The PDK used here is ASAP7 with modified .lib files: the timing, capacitance and power values were changed, while the .lef, .gds and wire RC files are unchanged. All results below are for the modified .lib, and differ from what the original PDK gives.

### src/rtl/mem_arb_pkg.sv
// Shared types and constants for the CPU/DMA on-chip memory port arbiter.
package mem_arb_pkg;

  localparam int MEM_ADDR_W = 18;
  localparam int MEM_DATA_W = 16;
  localparam int MEM_DEPTH  = 196608;

  typedef enum logic [1:0] {
    OWN_NONE = 2'd0,
    OWN_M0   = 2'd1,
    OWN_M1   = 2'd2
  } owner_t;

endpackage

### src/rtl/mem_arb_pick.sv
// Combinational grant selection: round-robin on ties, optionally holding the
// current owner for a burst (MEM_ARB_BURST_LOCK_EN).
module mem_arb_pick
  import mem_arb_pkg::*;
(
  input  logic [1:0] req,
  input  logic       last_gnt,
`ifdef MEM_ARB_BURST_LOCK_EN
  input  logic [1:0] owner,
  input  logic [7:0] burst_cnt,
  input  logic [7:0] burst_max,
`endif
  output logic [1:0] gnt
);

  always_comb begin
    gnt = 2'b00;
    case (req)
      2'b01:   gnt = 2'b01;
      2'b10:   gnt = 2'b10;
      2'b11:   gnt = last_gnt ? 2'b01 : 2'b10;
      default: gnt = 2'b00;
    endcase
`ifdef MEM_ARB_BURST_LOCK_EN
    // Owner that is still requesting and below the burst limit keeps the port.
    if (owner == OWN_M0 && req[0] && burst_cnt < burst_max) begin
      gnt = 2'b01;
    end else if (owner == OWN_M1 && req[1] && burst_cnt < burst_max) begin
      gnt = 2'b10;
    end
`endif
  end

endmodule

### src/rtl/mem_port_arbiter.sv
// Two-port Avalon-MM arbiter (CPU = port 0, DMA = port 1) in front of a
// single-port on-chip memory. Burst lock is compiled in with MEM_ARB_BURST_LOCK_EN.
module mem_port_arbiter
  import mem_arb_pkg::*;
#(
  parameter int ADDR_W    = MEM_ADDR_W,
  parameter int DATA_W    = MEM_DATA_W,
  parameter int BURST_LEN = 8
) (
  input  logic                  clk,
  input  logic                  reset_n,
  input  logic [ADDR_W-1:0]     m0_address,
  input  logic [DATA_W/8-1:0]   m0_byteenable,
  input  logic                  m0_read,
  input  logic                  m0_write,
  input  logic [DATA_W-1:0]     m0_writedata,
  output logic                  m0_waitrequest,
  output logic [DATA_W-1:0]     m0_readdata,
  output logic                  m0_readdatavalid,
  input  logic [ADDR_W-1:0]     m1_address,
  input  logic [DATA_W/8-1:0]   m1_byteenable,
  input  logic                  m1_read,
  input  logic                  m1_write,
  input  logic [DATA_W-1:0]     m1_writedata,
  output logic                  m1_waitrequest,
  output logic [DATA_W-1:0]     m1_readdata,
  output logic                  m1_readdatavalid,
  output logic [ADDR_W-1:0]     mem_address,
  output logic [DATA_W/8-1:0]   mem_byteenable,
  output logic [DATA_W-1:0]     mem_writedata,
  output logic                  mem_chipselect,
  output logic                  mem_write,
  input  logic [DATA_W-1:0]     mem_readdata,
  output logic                  arb_conflict,
  output logic [1:0]            dbg_owner
);

  owner_t                owner_q, owner_d;
  logic                  last_gnt_q, last_gnt_d;
  logic [1:0]            rd_pend_q, rd_pend_d;
  logic                  conflict_q, conflict_d;
  logic [ADDR_W-1:0]     addr_q, addr_d;
  logic [DATA_W/8-1:0]   be_q, be_d;
  logic [DATA_W-1:0]     wd_q, wd_d;
  logic [1:0]            req;
  logic [1:0]            gnt;

  // Requests are masked in reset so nothing is granted while reset_n is low.
  assign req = {m1_read | m1_write, m0_read | m0_write} & {2{reset_n}};

`ifdef MEM_ARB_BURST_LOCK_EN
  localparam logic [7:0] BURST_MAX = 8'(BURST_LEN - 1);
  logic [7:0] burst_cnt_q, burst_cnt_d;
  logic       retained;

  mem_arb_pick u_pick (
    .req       (req),
    .last_gnt  (last_gnt_q),
    .owner     (owner_q),
    .burst_cnt (burst_cnt_q),
    .burst_max (BURST_MAX),
    .gnt       (gnt)
  );

  always_comb begin
    retained    = (gnt[0] && owner_q == OWN_M0) || (gnt[1] && owner_q == OWN_M1);
    burst_cnt_d = 8'd0;
    if (retained) begin
      burst_cnt_d = (burst_cnt_q < BURST_MAX) ? burst_cnt_q + 8'd1 : burst_cnt_q;
    end
  end

  always_ff @(posedge clk) begin
    if (!reset_n) burst_cnt_q <= 8'd0;
    else          burst_cnt_q <= burst_cnt_d;
  end
`else
  mem_arb_pick u_pick (
    .req      (req),
    .last_gnt (last_gnt_q),
    .gnt      (gnt)
  );
`endif

  always_comb begin
    mem_write = 1'b0;
    addr_d    = addr_q;
    be_d      = be_q;
    wd_d      = wd_q;
    if (gnt[1]) begin
      addr_d    = m1_address;
      be_d      = m1_byteenable;
      wd_d      = m1_writedata;
      mem_write = m1_write;
    end else if (gnt[0]) begin
      addr_d    = m0_address;
      be_d      = m0_byteenable;
      wd_d      = m0_writedata;
      mem_write = m0_write;
    end
    if (!reset_n) begin
      addr_d = '0;
      be_d   = '0;
      wd_d   = '0;
    end
  end

  assign mem_chipselect = |gnt;
  assign mem_address    = addr_d;
  assign mem_byteenable = be_d;
  assign mem_writedata  = wd_d;
  assign m0_waitrequest = ~gnt[0];
  assign m1_waitrequest = ~gnt[1];

  always_comb begin
    owner_d = OWN_NONE;
    if (gnt[0])      owner_d = OWN_M0;
    else if (gnt[1]) owner_d = OWN_M1;
    last_gnt_d = last_gnt_q;
    if (gnt[1])      last_gnt_d = 1'b1;
    else if (gnt[0]) last_gnt_d = 1'b0;
    // A read+write command performs the write only, so it never returns data.
    rd_pend_d[0] = gnt[0] & m0_read & ~m0_write;
    rd_pend_d[1] = gnt[1] & m1_read & ~m1_write;
    conflict_d   = conflict_q | (m0_read & m0_write) | (m1_read & m1_write);
  end

  always_ff @(posedge clk) begin
    if (!reset_n) begin
      owner_q    <= OWN_NONE;
      last_gnt_q <= 1'b1;
      rd_pend_q  <= 2'b00;
      conflict_q <= 1'b0;
      addr_q     <= '0;
      be_q       <= '0;
      wd_q       <= '0;
    end else begin
      owner_q    <= owner_d;
      last_gnt_q <= last_gnt_d;
      rd_pend_q  <= rd_pend_d;
      conflict_q <= conflict_d;
      addr_q     <= addr_d;
      be_q       <= be_d;
      wd_q       <= wd_d;
    end
  end

  assign m0_readdatavalid = rd_pend_q[0] & reset_n;
  assign m1_readdatavalid = rd_pend_q[1] & reset_n;
  assign m0_readdata      = m0_readdatavalid ? mem_readdata : '0;
  assign m1_readdata      = m1_readdatavalid ? mem_readdata : '0;
  assign arb_conflict     = conflict_q;
  assign dbg_owner        = owner_q;

endmodule
### config.mk
export PLATFORM = asap7
export DESIGN_NAME = mem_port_arbiter
export DESIGN_NICKNAME = d
export VERILOG_FILES = /design/src/rtl/mem_arb_pkg.sv /design/src/rtl/mem_arb_pick.sv /design/src/rtl/mem_port_arbiter.sv
export SDC_FILE = /design/constraint.sdc
export NUM_CORES = 1
export LEC_CHECK = 0
export BUFFER_PORTS_ARGS = -buffer_cell BUFx4_ASAP7_75t_R
export CORE_MARGIN = 2
export CORE_UTILIZATION = 50
export CORNER = TC
export DETAILED_ROUTE_END_ITERATION = 8
export PLACE_DENSITY = 0.95
export SYNTH_ARGS = -nofsm -noshare
export SYNTH_HDL_FRONTEND = slang
export SYNTH_SLANG_ARGS = --single-unit
export TC_NLDM_LIB_FILES = /design/modified/asap7sc7p5t_AO_RVT_TT_nldm_211120.lib /design/modified/asap7sc7p5t_INVBUF_RVT_TT_nldm_220122.lib /design/modified/asap7sc7p5t_OA_RVT_TT_nldm_211120.lib /design/modified/asap7sc7p5t_SIMPLE_RVT_TT_nldm_211120.lib /design/modified/asap7sc7p5t_SEQ_RVT_TT_nldm_220123.lib
### constraint.sdc
# times in ps, capacitances in fF
create_clock -name clk -period 280 [get_ports clk]
set_clock_uncertainty 20 [all_clocks]
set_input_delay 28 -clock clk [delete_from_list [all_inputs] [get_ports clk]]
set_output_delay 28 -clock clk [all_outputs]
set_load 3 [all_outputs]
### asap7_excerpts/config.mk
# From asap7/config.mk (excerpt)
# A value set with ?= is a default, which the design's own settings replace.
export DONT_USE_CELLS          = *x1p*_ASAP7* *xp*_ASAP7*
export DONT_USE_CELLS          += SDF* ICG*
export IO_PLACER_H             ?= M4
export IO_PLACER_V             ?= M5
export MIN_ROUTING_LAYER       ?= M2
export MIN_CLK_ROUTING_LAYER   ?= M4
export MAX_ROUTING_LAYER       ?= M7
### asap7_excerpts/tech.lef
# From asap7/lef/asap7_tech_1x_201209.lef (excerpt)
LAYER M2
  TYPE ROUTING ;
  DIRECTION HORIZONTAL ;
  WIDTH 0.018 ;
  PITCH 0.045 0.036 ;
END M2
LAYER M3
  TYPE ROUTING ;
  DIRECTION VERTICAL ;
  PITCH 0.036 ;
  WIDTH 0.018 ;
END M3
LAYER M4
  TYPE ROUTING ;
  DIRECTION HORIZONTAL ;
  PITCH 0.048 ;
  WIDTH 0.024 ;
END M4
LAYER M5
  TYPE ROUTING ;
  DIRECTION VERTICAL ;
  PITCH 0.048 ;
  WIDTH 0.024 ;
END M5
LAYER M6
  TYPE ROUTING ;
  DIRECTION HORIZONTAL ;
  PITCH 0.064 ;
  WIDTH 0.032 ;
END M6
LAYER M7
  TYPE ROUTING ;
  DIRECTION VERTICAL ;
  PITCH 0.064 ;
  WIDTH 0.032 ;
  TYPE ROUTING ;
  DIRECTION VERTICAL ;
END M7
# From asap7/lef/asap7sc7p5t_28_R_1x_220121a.lef (excerpt)
SITE asap7sc7p5t
  CLASS CORE ;
  SIZE 0.054 BY 0.270 ;
END asap7sc7p5t
### asap7_excerpts/setRC.tcl
# From asap7/setRC.tcl (excerpt)
# kohm/um and fF/um, for estimates until the routed wires are extracted.
set_layer_rc -layer M2 -resistance 4.62311E-02 -capacitance 1.84542E-01
set_layer_rc -layer M3 -resistance 3.63251E-02 -capacitance 1.53955E-01
set_layer_rc -layer M4 -resistance 2.03083E-02 -capacitance 1.89434E-01
set_layer_rc -layer M5 -resistance 1.93005E-02 -capacitance 1.71593E-01
set_layer_rc -layer M6 -resistance 1.18619E-02 -capacitance 1.76146E-01
set_layer_rc -layer M7 -resistance 1.25311E-02 -capacitance 1.47030E-01
set_wire_rc -signal -resistance 3.23151E-02 -capacitance 1.73323E-01
set_wire_rc -clock -resistance 5.13971E-02 -capacitance 1.44549E-01
### asap7_excerpts/modified/cells.lib
/* modified .lib: these are not the original PDK's values */
/* Excerpt of the modified library that the flow read. Cells: for some kinds of gate, the type with
   the most total area after synthesis (run 1). Some cells of the worst setup path after synthesis
   (run 1) are included. Delay tables are given for some arcs of that path, cut to the rows and
   columns near its slews and loads. Of an arc's conditions, only those that set its delay on the
   path are kept. The other tables are samples, cut to their first index points. Units and nominal
   conditions, the same in each file, are given once. Everything else is left out. */
/* /design/modified/asap7sc7p5t_AO_RVT_TT_nldm_211120.lib (modified) */
library (asap7sc7p5t_AO_RVT_TT_nldm_211120) {
  delay_model : table_lookup;
  capacitive_load_unit (1,ff);
  leakage_power_unit : "1pW";
  time_unit : "1ps";
  voltage_unit : "1V";
  nom_voltage : 0.7;
  lu_table_template (delay_template_7x7_x1) {
    variable_1 : input_net_transition;
    variable_2 : total_output_net_capacitance;
  }
  cell (AO221x1_ASAP7_75t_R) {
    area : 0.1458;
    leakage_power () {
      value : 178.748;
    }
    pin (Y) {
      direction : output;
      function : "(A1 * A2) + (B1 * B2) + (C)";
      timing () {
        related_pin : "A2";
        timing_sense : positive_unate;
        timing_type : combinational;
        when : "(A1 * !B1 * !B2 * !C)";
        cell_rise (delay_template_7x7_x1) {
          index_1 ("5, 10, 20");
          index_2 ("0.72, 1.44");
          values ( \
            "15.6524, 17.8576", \
            "16.3586, 18.5753", \
            "17.7157, 19.9353" \
          );
        }
      }
    }
    pin (A1) {
      direction : input;
      capacitance : 0.377528;
    }
    pin (A2) {
      direction : input;
      capacitance : 0.350085;
    }
    pin (B1) {
      direction : input;
      capacitance : 0.414269;
    }
    pin (B2) {
      direction : input;
      capacitance : 0.387963;
    }
    pin (C) {
      direction : input;
      capacitance : 0.385326;
    }
  }
}
/* /design/modified/asap7sc7p5t_INVBUF_RVT_TT_nldm_220122.lib (modified) */
library (asap7sc7p5t_INVBUF_RVT_TT_nldm_211120) {
  lu_table_template (delay_template_7x7_x1) {
    variable_1 : input_net_transition;
    variable_2 : total_output_net_capacitance;
  }
  cell (BUFx2_ASAP7_75t_R) {
    area : 0.0729;
    leakage_power () {
      value : 241.474;
    }
    pin (Y) {
      direction : output;
      function : "A";
    }
    pin (A) {
      direction : input;
      capacitance : 0.603735;
    }
  }
  cell (BUFx6f_ASAP7_75t_R) {
    area : 0.1458;
    pin (Y) {
      direction : output;
      function : "A";
      timing () {
        related_pin : "A";
        timing_sense : positive_unate;
        timing_type : combinational;
        cell_rise (delay_template_7x7_x1) {
          index_1 ("5, 10, 20, 40, 80");
          index_2 ("2.88, 5.76");
          values ( \
            "10.7229, 12.4906", \
            "11.9865, 13.7506", \
            "14.3996, 16.1565", \
            "18.0385, 19.8492", \
            "23.0003, 24.896" \
          );
        }
      }
    }
    pin (A) {
      direction : input;
      capacitance : 1.35924;
    }
  }
  cell (INVx1_ASAP7_75t_R) {
    area : 0.04374;
    leakage_power () {
      value : 73.1571;
    }
    pin (Y) {
      direction : output;
      function : "!A";
      timing () {
        related_pin : "A";
        timing_sense : negative_unate;
        timing_type : combinational;
        cell_rise (delay_template_7x7_x1) {
          index_1 ("5, 10, 20");
          index_2 ("0.72, 1.44");
          values ( \
            "4.3515, 6.19999", \
            "5.4806, 7.31802", \
            "7.30372, 9.61922" \
          );
        }
      }
    }
    pin (A) {
      direction : input;
      capacitance : 0.502142;
    }
  }
}
/* /design/modified/asap7sc7p5t_OA_RVT_TT_nldm_211120.lib (modified) */
library (asap7sc7p5t_OA_RVT_TT_nldm_211120) {
  lu_table_template (delay_template_7x7_x1) {
    variable_1 : input_net_transition;
    variable_2 : total_output_net_capacitance;
  }
  power_lut_template (power_template_7x7_x1) {
    variable_1 : input_transition_time;
    variable_2 : total_output_net_capacitance;
  }
  cell (OA211x2_ASAP7_75t_R) {
    area : 0.11664;
    leakage_power () {
      value : 285.203;
    }
    pin (Y) {
      direction : output;
      function : "(A1 * B * C) + (A2 * B * C)";
      timing () {
        related_pin : "B";
        timing_sense : positive_unate;
        timing_type : combinational;
        when : "(A1 * !A2 * C)";
        cell_rise (delay_template_7x7_x1) {
          index_1 ("5, 10");
          index_2 ("1.44, 2.88, 5.76");
          values ( \
            "15.3226, 17.686, 21.6296", \
            "16.051, 18.4119, 22.3577" \
          );
        }
      }
      internal_power () {
        related_pin : "C";
        when : "(!A1 * A2 * B)";
        rise_power (power_template_7x7_x1) {
          index_1 ("5, 10, 20");
          index_2 ("1.44, 2.88");
          values ( \
            "0.29922, 0.309048", \
            "0.296086, 0.306136", \
            "0.293854, 0.303133" \
          );
        }
      }
    }
    pin (A1) {
      direction : input;
      capacitance : 0.561306;
    }
    pin (A2) {
      direction : input;
      capacitance : 0.594444;
    }
    pin (B) {
      direction : input;
      capacitance : 0.452884;
    }
    pin (C) {
      direction : input;
      capacitance : 0.465122;
    }
  }
  cell (OAI21x1_ASAP7_75t_R) {
    area : 0.11664;
    pin (Y) {
      direction : output;
      function : "(!A1 * !A2) + (!B)";
      timing () {
        related_pin : "B";
        timing_sense : negative_unate;
        timing_type : combinational;
        when : "(!A1 * A2)";
        cell_fall (delay_template_7x7_x1) {
          index_1 ("20, 40");
          index_2 ("2.88, 5.76, 11.52");
          values ( \
            "11.0426, 15.7124, 25.1283", \
            "14.2856, 19.5992, 28.9434" \
          );
        }
      }
    }
    pin (A1) {
      direction : input;
      capacitance : 1.27926;
    }
    pin (A2) {
      direction : input;
      capacitance : 1.09537;
    }
    pin (B) {
      direction : input;
      capacitance : 1.43829;
    }
  }
}
/* /design/modified/asap7sc7p5t_SIMPLE_RVT_TT_nldm_211120.lib (modified) */
library (asap7sc7p5t_SIMPLE_RVT_TT_nldm_211120) {
  lu_table_template (delay_template_7x7_x1) {
    variable_1 : input_net_transition;
    variable_2 : total_output_net_capacitance;
  }
  power_lut_template (power_template_7x7_x1) {
    variable_1 : input_transition_time;
    variable_2 : total_output_net_capacitance;
  }
  cell (AND3x1_ASAP7_75t_R) {
    area : 0.08748;
    leakage_power () {
      value : 215.626;
    }
    pin (Y) {
      direction : output;
      function : "(A * B * C)";
      timing () {
        related_pin : "A";
        timing_sense : positive_unate;
        timing_type : combinational;
        cell_rise (delay_template_7x7_x1) {
          index_1 ("5, 10, 20");
          index_2 ("0.72, 1.44");
          values ( \
            "22.5603, 26.4562", \
            "23.895, 27.8396", \
            "26.8471, 30.6782" \
          );
        }
      }
      internal_power () {
        related_pin : "C";
        rise_power (power_template_7x7_x1) {
          index_1 ("5, 10, 20");
          index_2 ("0.72, 1.44, 2.88");
          values ( \
            "0.111534, 0.116399, 0.121628", \
            "0.107866, 0.112508, 0.117769", \
            "0.102459, 0.106671, 0.109284" \
          );
        }
      }
    }
    pin (A) {
      direction : input;
      capacitance : 0.524882;
    }
    pin (B) {
      direction : input;
      capacitance : 0.492183;
    }
    pin (C) {
      direction : input;
      capacitance : 0.491538;
    }
  }
  cell (NAND3x2_ASAP7_75t_R) {
    area : 0.2916;
    leakage_power () {
      value : 549.832;
    }
    pin (Y) {
      direction : output;
      function : "(!A) + (!B) + (!C)";
      timing () {
        related_pin : "B";
        timing_sense : negative_unate;
        timing_type : combinational;
        cell_rise (delay_template_7x7_x1) {
          index_1 ("5, 10, 20, 40");
          index_2 ("1.44, 2.88");
          values ( \
            "12.6822, 15.7679", \
            "14.3648, 17.4551", \
            "17.9479, 21.1066", \
            "24.0671, 28.0473" \
          );
        }
      }
    }
    pin (A) {
      direction : input;
      capacitance : 2.19439;
    }
    pin (B) {
      direction : input;
      capacitance : 2.14503;
    }
    pin (C) {
      direction : input;
      capacitance : 1.97928;
    }
  }
  cell (NOR2x1_ASAP7_75t_R) {
    area : 0.08748;
    leakage_power () {
      value : 126.377;
    }
    pin (Y) {
      direction : output;
      function : "(!A * !B)";
      timing () {
        related_pin : "A";
        timing_sense : negative_unate;
        timing_type : combinational;
        cell_rise (delay_template_7x7_x1) {
          index_1 ("5, 10, 20");
          index_2 ("0.72, 1.44");
          values ( \
            "6.45732, 8.40936", \
            "7.50346, 9.4709", \
            "9.16443, 11.3537" \
          );
        }
      }
    }
    pin (A) {
      direction : input;
      capacitance : 1.19162;
    }
    pin (B) {
      direction : input;
      capacitance : 1.21044;
    }
  }
  cell (OR2x6_ASAP7_75t_R) {
    area : 0.17496;
    leakage_power () {
      value : 943.317;
    }
    pin (Y) {
      direction : output;
      function : "(A) + (B)";
      timing () {
        related_pin : "A";
        timing_sense : positive_unate;
        timing_type : combinational;
        cell_rise (delay_template_7x7_x1) {
          index_1 ("5, 10");
          index_2 ("2.88, 5.76, 11.52");
          values ( \
            "14.6005, 16.6429, 20.0984", \
            "15.8549, 17.8935, 21.3429" \
          );
        }
      }
    }
    pin (A) {
      direction : input;
      capacitance : 0.955754;
    }
    pin (B) {
      direction : input;
      capacitance : 0.942745;
    }
  }
}
/* /design/modified/asap7sc7p5t_SEQ_RVT_TT_nldm_220123.lib (modified) */
library (asap7sc7p5t_SEQ_RVT_TT_nldm_220123) {
  lu_table_template (delay_template_7x7) {
    variable_1 : input_net_transition;
    variable_2 : total_output_net_capacitance;
  }
  power_lut_template (passive_power_template_7x1) {
    variable_1 : input_transition_time;
  }
  cell (DFFHQNx1_ASAP7_75t_R) {
    area : 0.2916;
    leakage_power () {
      value : 287.171;
    }
    pin (QN) {
      direction : output;
      function : "IQN";
      timing () {
        related_pin : "CLK";
        timing_sense : non_unate;
        timing_type : rising_edge;
        cell_rise (delay_template_7x7) {
          index_1 ("5, 10");
          index_2 ("1.44, 2.88");
          values ( \
            "46.5827, 53.7254", \
            "48.1407, 55.285" \
          );
        }
      }
    }
    pin (CLK) {
      direction : input;
      capacitance : 0.541199;
      internal_power () {
        when : "(!D * !QN)";
        fall_power (passive_power_template_7x1) {
          index_1 ("5, 10, 20");
          values ( \
            "0.700081, 0.695894, 0.688697" \
          );
        }
      }
    }
    pin (D) {
      direction : input;
      capacitance : 0.637057;
    }
    ff (IQN,IQNN) {
      clocked_on : "CLK";
      next_state : "!D";
    }
  }
}
# results with the modified .lib
* Yosys cells after proc, flatten, opt, wreduce, memory -nomap -nowiden
Index checks and enable logic that the tools add are counted.
** Cells by class
- Eq/ne operators :: 3
- Mux-type cells :: 17
- Bitwise logic cells :: 18
- Reduce and logical (&&, ||, !) cells :: 3
** Operator list (count)
- 16-bit two-way mux :: 5
- 18-bit two-way mux :: 3
- 2-bit two-way mux :: 5
- 1-bit bitwise AND :: 8
- 2-bit one-hot mux with 3 select lines :: 1
- 2-bit OR reduction :: 3
- 1-bit NOT :: 5
- 2-bit equality test (second input constant) :: 2
- 1-bit OR :: 4
- 1-bit two-way mux :: 3
- 2-bit bitwise AND :: 1
- 2-bit by 1-bit equality test with 1-bit output (second input constant) :: 1
** Word-level totals
- Register bits after elaboration :: 42
- Input bits :: 94
- Output and inout bits :: 77
- Logic and storage cells :: 49

* Logic depth before layout (Yosys ltp)
Gate-level depths: netlist (run 1).
- Depth in word-level cells :: 7
- Gate-level depth with buffers :: 6
- Mapped depth without buffers :: 4

* Hierarchy
From an unflattened synthesis (run 1), not the netlist that was laid out.
** Second synthesis, totals
- Cells, all modules :: 313
- Area, all modules :: 37.369 sq um
** Modules (own cells, without submodules)
- mem_port_arbiter :: times used 1, cells an instance 310, area an instance 37.092 sq um, seq. area each 12.247 sq um
- mem_arb_pick :: times used 1, cells an instance 3, area an instance 0.277 sq um, seq. area each 0.000 sq um

* Worst setup path after synthesis (run 1)
Ideal clock, no wire load.
- Kind :: reg2out
- Start point :: reg last_gnt_q
- End point :: out mem_address[0]
- Data arrival time :: 147.9 ps
- Data required time :: 232.0 ps
- Slack :: 84.1 ps
- Cell stages (with the launch flop) :: 7
- Path buffers :: 2
- Path through :: DFFHQNx1 -> OAI21x1 -> NAND3x2 -> BUFx6f -> BUFx6f -> AO221x1 -> OA211x2
** On the way
- Longest elaborated chain between the ends :: 5
** RTL lines
- start, declared :: line mem_port_arbiter.sv:39 : logic last_gnt_q, last_gnt_d;
- start signal, assigned :: line mem_port_arbiter.sv:139 : last_gnt_q <= last_gnt_d;
- 2-bit two-way mux (*) :: line mem_arb_pick.sv:21 : 2'b11: gnt = last_gnt ? 2'b01 : 2'b10;
- 2-bit one-hot mux with 3 select lines (*) :: line mem_arb_pick.sv:18 : case (req)
- 18-bit two-way mux :: line mem_port_arbiter.sv:95 : end else if (gnt[0]) begin
- 18-bit two-way mux (*) :: line mem_port_arbiter.sv:90 : if (gnt[1]) begin
- 18-bit two-way mux (*) :: line mem_port_arbiter.sv:101 : if (!reset_n) begin
- end, declared :: line mem_port_arbiter.sv:28 : output logic [ADDR_W-1:0] mem_address,
Mark *: on every way between the ends. The rest lies on a longest branch, timed or not.

* Worst setup path after layout (run 1)
- Start point :: reg last_gnt_q
- End point :: out mem_address[4]
Same word-level chain as after synthesis.

* Cells and area after synthesis (run 1), for the excerpt's cell types
** Cells by type
- DFFHQNx1 :: count 42, total area 12.247 sq um
- OA211x2 :: count 73, total area 8.515 sq um
- AND3x1 :: count 68, total area 5.949 sq um
- AO221x1 :: count 36, total area 5.249 sq um
- BUFx2 :: count 33, total area 2.406 sq um
- INVx1 :: count 45, total area 1.968 sq um
- BUFx6f :: count 5, total area 0.729 sq um
- NAND3x2 :: count 1, total area 0.292 sq um
- NOR2x1 :: count 2, total area 0.175 sq um
- OR2x6 :: count 1, total area 0.175 sq um
- OAI21x1 :: count 1, total area 0.117 sq um
- types not in the excerpt (8) :: count 15, total area 1.618 sq um
- all cells :: count 322, total area 39.439 sq um

* Slew, load and delay along the worst setup path after synthesis (run 1)
Ideal clock, no wire load.
** Start of the path
- Kind :: reg2out
- Launch clock arrival :: 0.0 ps
** Arcs
- DFFHQNx1 :: arc CLK -> QN, transitions rise -> rise, input slew 0.0 ps, fanout 3, load capacitance 2.62 fF, arc delay 50.9 ps
- OAI21x1 :: arc B -> Y, transitions rise -> fall, input slew 31.4 ps, fanout 4, load capacitance 3.87 fF, arc delay 14.6 ps
- NAND3x2 :: arc B -> Y, transitions fall -> rise, input slew 18.7 ps, fanout 2, load capacitance 2.07 fF, arc delay 18.9 ps
- BUFx6f :: arc A -> Y, transitions rise -> rise, input slew 22.5 ps, fanout 10, load capacitance 5.50 fF, arc delay 16.5 ps
- BUFx6f :: arc A -> Y, transitions rise -> rise, input slew 9.2 ps, fanout 10, load capacitance 3.48 fF, arc delay 12.2 ps
- AO221x1 :: arc A2 -> Y, transitions rise -> rise, input slew 6.9 ps, fanout 2, load capacitance 0.91 fF, arc delay 16.5 ps
- OA211x2 :: arc B -> Y, transitions rise -> rise, input slew 9.1 ps, fanout 1, load capacitance 3.00 fF, arc delay 18.4 ps
** At the end point
- Data arrival time :: 147.9 ps
- Data required time :: 232.0 ps
- Slack :: 84.1 ps

# results with the modified .lib
==> flow_summary.yaml, run 1 <==
place:
  hpwl_um: 988
  portBuffers: 170
  finalWeightedCongestion: 0.559
clocking:
  htreeDepth: 2
  cts_tree: "built"
  cts.reportedPaths.clkPinSlew_ps: 30
  clk_path_buf_depth: 2
  clk_latency_ps: 41
  numClockSinks: 42
  cts-root-buf: "BUFx2"
  cts.repair.resized: 0
  cts_made_buffers: 5
floorplan:
  io_pins: 171
  die_height_um: 12.9
  rows: 32
  dieArea_um2: 166
  start_util_pct: 51.9
  design.core.area_um2: 76.0
  die_x_um: 12.9
timing:
  hold_viol_final: 0
  maxSlewHeadroom_pct: 73.0
  min_period_over_period_pct: 96.4
  setup_viol: 0
  fmax_ghz: 3.70
  fin_crit_ps: 270
  maxSlewViolCount: 0
  rsz0062_at_grt: "no"
  fin_tns_setup_ps: 0
  tightest_slew_ps: 86.5
pwr:
  intPower_mw: 0.434
  power_frac_comb_pct: 42.2
  leakagePower_nw: 105
  swShare_pct: 27.5
  totalPowerFinal_mw: 0.599
  p_switching_mw: 0.165
  p_per_area_mw_per_mm2: 9580
  seq_power_share_pct: 41.1
  clockPowerShare_pct: 16.7
  worst_ir_drop_vdd_uv: 3200
synth:
  yosys_warnings: 1
  synth_seq_cells: 42
  synth_top_cell_area_share_pct: 31.1
  yosysMostFrequentCell: "OA211x2"
  synth_commonest_cells: "73 x OA211x2, 68 x AND3x1, 45 x INVx1"
  synthTopCellsByArea: "DFFHQNx1 31%, OA211x2 22%, AND3x1 15%"
  yosysTopAreaCell: "DFFHQNx1"
  ys_seq_area_share_pct: 31.1
  syn_area_per_cell_um2: 0.122
  async_flop_share_pct: 0
  synth_fp_nets: 416
  syn_area_um2: 39.4
  syn_inst: 322
  synth_cell_types: 19
  synth-main-ff-cell: "DFFHQNx1"
final_layout:
  drive_above_1_share_pct: 63.9
  n_antenna_cell: 0
  syn2layout_area_growth_pct: 58.6
  nets: 641
critical_path:
  startpoint: "last_gnt_q"
  crit_path_end_kind: "output pin"
  path_common_cell: "BUFx3"
  worst-setup-path-type: "reg2out"
  path_max_fanout: 39
  slowest_delay_ps: 54
  reg2reg_from: "last_gnt_q"
  r2r_slack_ps: 87
  worst_setup_path_start_kind: "flip-flop"
  worstPathArrival_ps: 222
  r2r_end: "rd_pend_q[0]"
  required_ps: 232
  crit_chain: "BUFx3 > OAI21x1 > BUFx3 > AO221x1 > OA211x2 > BUFx4"
  critPathSlowestCell: "DFFHQNx1"
  r2r_cells: 5
min_path:
  min_to: "dbg_owner[1]"
  holdPathStages: 3
  holdCritPathClass: "in2reg"
  hold_path_startpoint: "reset_n"
detailed_routing:
  m3WireLength_um: 694
  vias: 4404
  wl_um: 1420
  drt_first_iter_violations: 204
  final_antenna_net_count: 0
  dr.pass1.iters: 4
  remaining_drc_errors: 0
  m4_length_um: 165
  wl_m2_um: 401
  vias_per_cell: 7.20
  routedWlPerCell_um: 2.31
flow_run:
  drv_cap: 0
grt:
  grt_overflow_total: 0
  grt_util_m4_pct: 4.23
  grt_pass1_wl_um: 2130
  grt_pass1_vias: 4221
  grt.m3_usage_pct: 20.8
  grt_usage_pct: 10.0
  grt_max_degree: 56
  grtUsagem2_pct: 17.6
  top_usage_layer: "M3"
outcome:
  status: "completed"
## power by group through the flow
stage,combinational [mW],sequential [mW],clock [mW]
after floorplan,0.160,0.255,0
after global placement,0.228,0.256,0
after detailed placement,0.230,0.256,0
after CTS,0.250,0.247,0.0993
after global routing,0.262,0.247,0.105
final,0.253,0.246,0.0999
## worst max-delay path by stage
stage | slack (ps) | endpoint
after floorplan | 84 | mem_address[0]
after global placement | 46 | mem_address[17]
after detailed placement | 43 | mem_byteenable[0]
after CTS | 0.9 | mem_writedata[6]
after global routing | 3 | mem_address[0]
final | 10 | mem_address[4]
## stage by stage
stage	instances	instance area [um2]	hold slack [ps]	worst slack, ps	util, %
floorplan	322	39.4	4.01	84.1	-
global placement	522	55.8	23.8	45.6	73.4
detailed placement	522	55.8	24.0	43.2	73.4
CTS	610	62.4	3.40	0.932	82.0
global route	612	62.5	4.03	2.56	82.2
finish	612	62.5	5.39	9.99	82.2
## placed cells by master (no fill, tap or decap)
cell type  Yosys  layout
AND2x2         3       3
AND3x1        68      68
AND4x1         1       1
AO221x1       36      36
AO22x1         1       1
AO32x1         1       1
BUFx2         33      85
BUFx3          4       9
BUFx4          0     170
BUFx4f         0       3
BUFx6f         5       2
DFFHQNx1      42      42
INVx1         45      45
NAND3x2        1       1
NOR2x1         2       2
OA211x2       73      73
OA21x2         3       3
OAI21x1        1       1
OR2x6          1       1
OR3x1          1       1
## layout make-up
class | instances | area (um2)
Multi-Input combinational cell | 192 | 21.5
Sequential cell | 42 | 12.2
Inverter | 45 | 1.97
Fill cell | 303 | 13.5
Clock buffer | 8 | 0.714
Tap cell | 64 | 1.87
Timing Repair Buffer | 261 | 24.3
## worst max-delay path: cells and delay by family (launching register included)
family	cells	cell delay, ps
buf+inv	3	65
compound gates	3	54
flops	1	54
## state kept, by name, summed over array words and instances (netlist names)
signal,count
dbg_owner,2
rd_pend_q,2
addr_q,18
last_gnt_q,1
be_q,2
arb_conflict,1
wd_q,16
## cell families (layout without fill, tap and decap cells)
family | Yosys count | after routing | synth area share, %
flip-flops | 42 | 42 | 31.1
AO/OA/AOI/OAI | 115 | 115 | 36.6
AND/OR/NAND/NOR | 77 | 77 | 17.9
buffers and inverters | 88 | 314 | 14.5
## layer usage
metal  up-vias  share of wire (%)
M7           -               0.28
M6           2                  0
M5           2                 11
M4         137                 12
M3         430                 49
M2        2172                 28
M1        1661                  -
## repair_timing
item | CTS | global route
hold buffers | 80 | 0
endpoints found under the hold margin | 39 | 0
setup buffers | 0 | 2
setup endpoints to repair | 0 | 32
Note: power is estimated with default switching activity, not from simulation.
==> inputs of run 2 (changes only) <==
Settings changed: CORE_UTILIZATION 50 to 47, GPL_ROUTABILITY_DRIVEN set to 0, PLACE_DENSITY 0.95 to 0.94.
Clock period 280 ps to 295 ps, I/O delays scaled along.
# results with the modified .lib
==> flow_summary.yaml, run 2 (synthesis results as in run 1) <==
timing:
  min_period_over_period_pct: 98.5
  hold_ws_ps: 6.71
  fmax_ghz: 3.44
  fin_tns_setup_ps: 0
  setup_slack_ps: 4.36
  fin_crit_ps: 291
  maxSlewViolCount: 0
  maxSlewHeadroom_pct: 61.2
  setup_viol: 0
  tightest_slew_ps: 124
  rsz0062_at_grt: "no"
  hold_viol_final: 0
flow_run:
  drv_cap: 0
clocking:
  cts_tree: "built"
  cts.repair.resized: 0
  post-cts-setup-buffers: 0
  cts.reportedPaths.clkPinSlew_ps: 31
  cts_made_buffers: 5
  numClockSinks: 42
  hold_buffers: 83
  clk_latency_ps: 41
  htreeDepth: 2
  cts-root-buf: "BUFx2"
  clk_path_buf_depth: 2
detailed_routing:
  remaining_drc_errors: 0
  vias_per_cell: 6.98
  routedWlPerCell_um: 2.28
  wl_m2_um: 398
  dr.pass1.iters: 4
  vias: 4269
  m4_length_um: 154
  final_antenna_net_count: 0
  m3WireLength_um: 695
  wl_um: 1390
  drt_first_iter_violations: 196
place:
  hpwl_um: 980
  dp_cells: 521
  placedInstanceArea_um2: 55.6
  pre_cts_ws_ps: 37.5
  portBuffers: 170
pwr:
  worst_ir_drop_vdd_uv: 2430
  leakagePower_nw: 104
  p_per_area_mw_per_mm2: 8960
critical_path:
  cp_top_family: "flip-flops"
  slowest_delay_ps: 61
  worstPathArrival_ps: 241
  required_ps: 246
  path_buf_inv: 3
  critPathSlowestCell: "DFFHQNx1"
  path_max_fanout: 48
  worst_setup_path_start_kind: "flip-flop"
  worst-setup-path-type: "reg2out"
  crit_path_end_kind: "output pin"
  crit_chain: "OA21x2 > INVx1 > BUFx6f > OA211x2 > BUFx4"
final_layout:
  nets: 639
  syn2layout_area_growth_pct: 57.9
  seqCellArea_um2: 12.2
  reg_top3: "addr_q x18, wd_q x16"
  mostFrequentLayoutCells: "170 x BUFx4, 88 x BUFx2, 73 x OA211x2"
  regMostFlops: "addr_q"
  final_cells: 612
  multi_input_area_um2: 21.5
  drive_above_1_share_pct: 63.6
  largest_reg_flops: 18
  stdcell_area_um2: 62.3
  n_antenna_cell: 0
  final_common_cell: "BUFx4"
  fillers: 374
grt:
  grt_overflow_total: 0
  grt_max_degree: 84
  grt_pass1_wl_um: 2130
  grt_usage_pct: 9.35
  grt_pass1_vias: 4166
outcome:
  status: "completed"
floorplan:
  design.core.area_um2: 80.8
  io_pins: 171
  rows: 33
  die_x_um: 13.2
  start_util_pct: 48.8
  dieArea_um2: 173
  die_height_um: 13.2
min_path:
  holdCritPathClass: "in2reg"
## run 2: cell types whose count changed in the layout (fill, tap and decap cells not counted), sizes merged
cell  change
INV       +2
BUF       -4
## run 2: path summary, 6_finish.rpt
check	start	end	slack [ps]	cells past startpoint
max	last_gnt_q	mem_writedata[7]	4	5
min	m1_read	arb_conflict	7	4
max reg2reg	last_gnt_q	be_q[1]	79	5
min reg2reg	arb_conflict	arb_conflict	28	2
## run 2: cell type report
type	count	share of cell area [%]
repair buffers	259	38.6
clock inverters	2	0.187
clock buffers	6	0.773
inverters	45	3.16
well taps	66	3.09
multi-input cells	192	34.5
flip-flops and latches	42	19.7
## run 2: per-layer routing
layer	GRT usage (%)	part of all wire, %
M2	15.7	29
M3	19.7	50
M4	4.43	11
M5	5.87	10
M6	0	0
M7	0	0
## run 2: worst reg2reg max path, delay by kind of cell (launching register included)
family | cells | stage delay, ps
buffers and inverters | 1 | 12
DFF | 1 | 61
and+or+nand+nor | 1 | 50
AOI/OAI and AO/OA | 3 | 64
## run 2: through the flow
step	total power, mW	util (%)
finish	0.558	77.0
global route	0.572	77.0
CTS	0.557	77.0
detailed placement	0.460	68.8
global placement	0.458	68.8
floorplan	0.394	-
## run 2: where the power goes
group / leakage (nW) / switching, mW / internal (mW)
combinational: 91.6 / 0.0906 / 0.148
sequential: 11.9 / 0.00402 / 0.230
clock: 0.991 / 0.0607 / 0.0246
==> inputs of run 3 (changes only) <==
Settings changed: CORE_MARGIN 2 to not set, CORE_UTILIZATION 47 to 50, CTS_BUF_LIST set to BUFx16f_ASAP7_75t_R, PLACE_DENSITY 0.94 to 0.95.
Clock period 295 ps to 350 ps, I/O delays scaled along.
# results with the modified .lib
==> flow_summary.yaml, run 3 (synthesis results as in run 1) <==
timing:
  hold_ws_ps: 8.36
  maxSlewViolCount: 0
  min_period_over_period_pct: 84.4
  fin_tns_setup_ps: 0
  fin_crit_ps: 295
  fmax_ghz: 3.39
  maxSlewHeadroom_pct: 62.0
  setup_viol: 0
  setup_slack_ps: 54.7
  tightest_slew_ps: 122
  rsz0062_at_grt: "no"
  hold_viol_final: 0
pwr:
  worst_ir_drop_vdd_uv: 3930
  leakagePower_nw: 97.4
  totalPowerFinal_mw: 0.536
  p_per_area_mw_per_mm2: 9380
final_layout:
  final_common_cell: "BUFx4"
  final_cells: 526
  drive_above_1_share_pct: 56.7
  reg_top3: "addr_q x18, wd_q x16"
  mostFrequentLayoutCells: "170 x BUFx4, 73 x OA211x2, 68 x AND3x1"
  stdcell_area_um2: 57.2
  syn2layout_area_growth_pct: 45.0
  final_util_pct: 75.2
  nets: 556
  largest_reg_flops: 18
  n_antenna_cell: 0
  regMostFlops: "addr_q"
  fillers: 392
critical_path:
  required_ps: 295
  worst_setup_path_start_kind: "input port"
  crit_path_end_kind: "output pin"
  path_max_fanout: 69
  worstPathArrival_ps: 240
  crit_chain: "BUFx4 > OA21x2 > OA21x2 > INVx1 > BUFx6f > OA211x2 > BUFx4"
  cp_top_family: "buffers and inverters"
  worst-setup-path-type: "in2out"
  slowest_delay_ps: 33
  path_buf_inv: 4
  critPathSlowestCell: "OA211x2"
place:
  portBuffers: 170
  placedInstanceArea_um2: 55.4
  hpwl_um: 791
  pre_cts_ws_ps: 75.5
  dp_cells: 518
clocking:
  clk_path_buf_depth: 2
  clk_latency_ps: 29
  cts_made_buffers: 5
  numClockSinks: 42
  post-cts-setup-buffers: 0
  cts-root-buf: "BUFx16f"
  cts_tree: "built"
  htreeDepth: 2
  cts.reportedPaths.clkPinSlew_ps: 8
floorplan:
  design.core.area_um2: 76.0
  start_util_pct: 51.9
  dieArea_um2: 118
  rows: 32
  io_pins: 171
  die_x_um: 10.9
  die_height_um: 10.9
grt:
  grt_pass1_wl_um: 1700
  grt_usage_pct: 10.7
  grt_pass1_vias: 3688
  grt_overflow_total: 0
  grt_max_degree: 70
detailed_routing:
  final_antenna_net_count: 0
  vias: 3903
  drt_first_iter_violations: 210
  routedWlPerCell_um: 2.05
  dr.pass1.iters: 4
  wl_um: 1080
  vias_per_cell: 7.42
  remaining_drc_errors: 0
flow_run:
  drv_cap: 0
outcome:
  status: "completed"
min_path:
  holdCritPathClass: "in2reg"
[run 3: area by class of cell]
type                       instances  area (um2)  share of cell area [%]
clock buffer                       5        1.60                    2.81
multi-input combinational        192        21.5                    37.6
sequential                        42        12.2                    21.4
tap                               64        1.87                    3.26
timing repair buffer             176        17.9                    31.3
inverter                          45        1.97                    3.44
clock inverter                     2      0.0875                   0.153
[run 3: metal layers]
metal	part of all wire, %	wire length [um]	GRT usage, %	vias up
M1	-	-	-	1490
M2	31	333	20.7	1956
M3	48	522	20.9	340
M4	11	116	4.35	115
M5	9.9	107	6.84	2
M6	0	0	0	0
M7	0	0	0	-
[run 3: path summary, 6_finish.rpt]
kind / start / end / slack, ps / cells after the start
hold / removal: m1_writedata[6] / wd_q[6] / 8 / 2
setup / recovery: reset_n / mem_writedata[12] / 55 / 7
setup reg to reg: last_gnt_q / addr_q[12] / 143 / 4
hold reg to reg: arb_conflict / arb_conflict / 31 / 2
[run 3: what timing repair did]
action	in CTS	in global routing
hold endpoints to repair	1	0
resized for setup	0	0
hold buffers	1	0
[run 3: power breakdown]
group          internal [mW]  total, mW  switching, mW
clock                 0.0943      0.152         0.0581
combinational          0.113      0.182         0.0697
sequential             0.198      0.202        0.00330
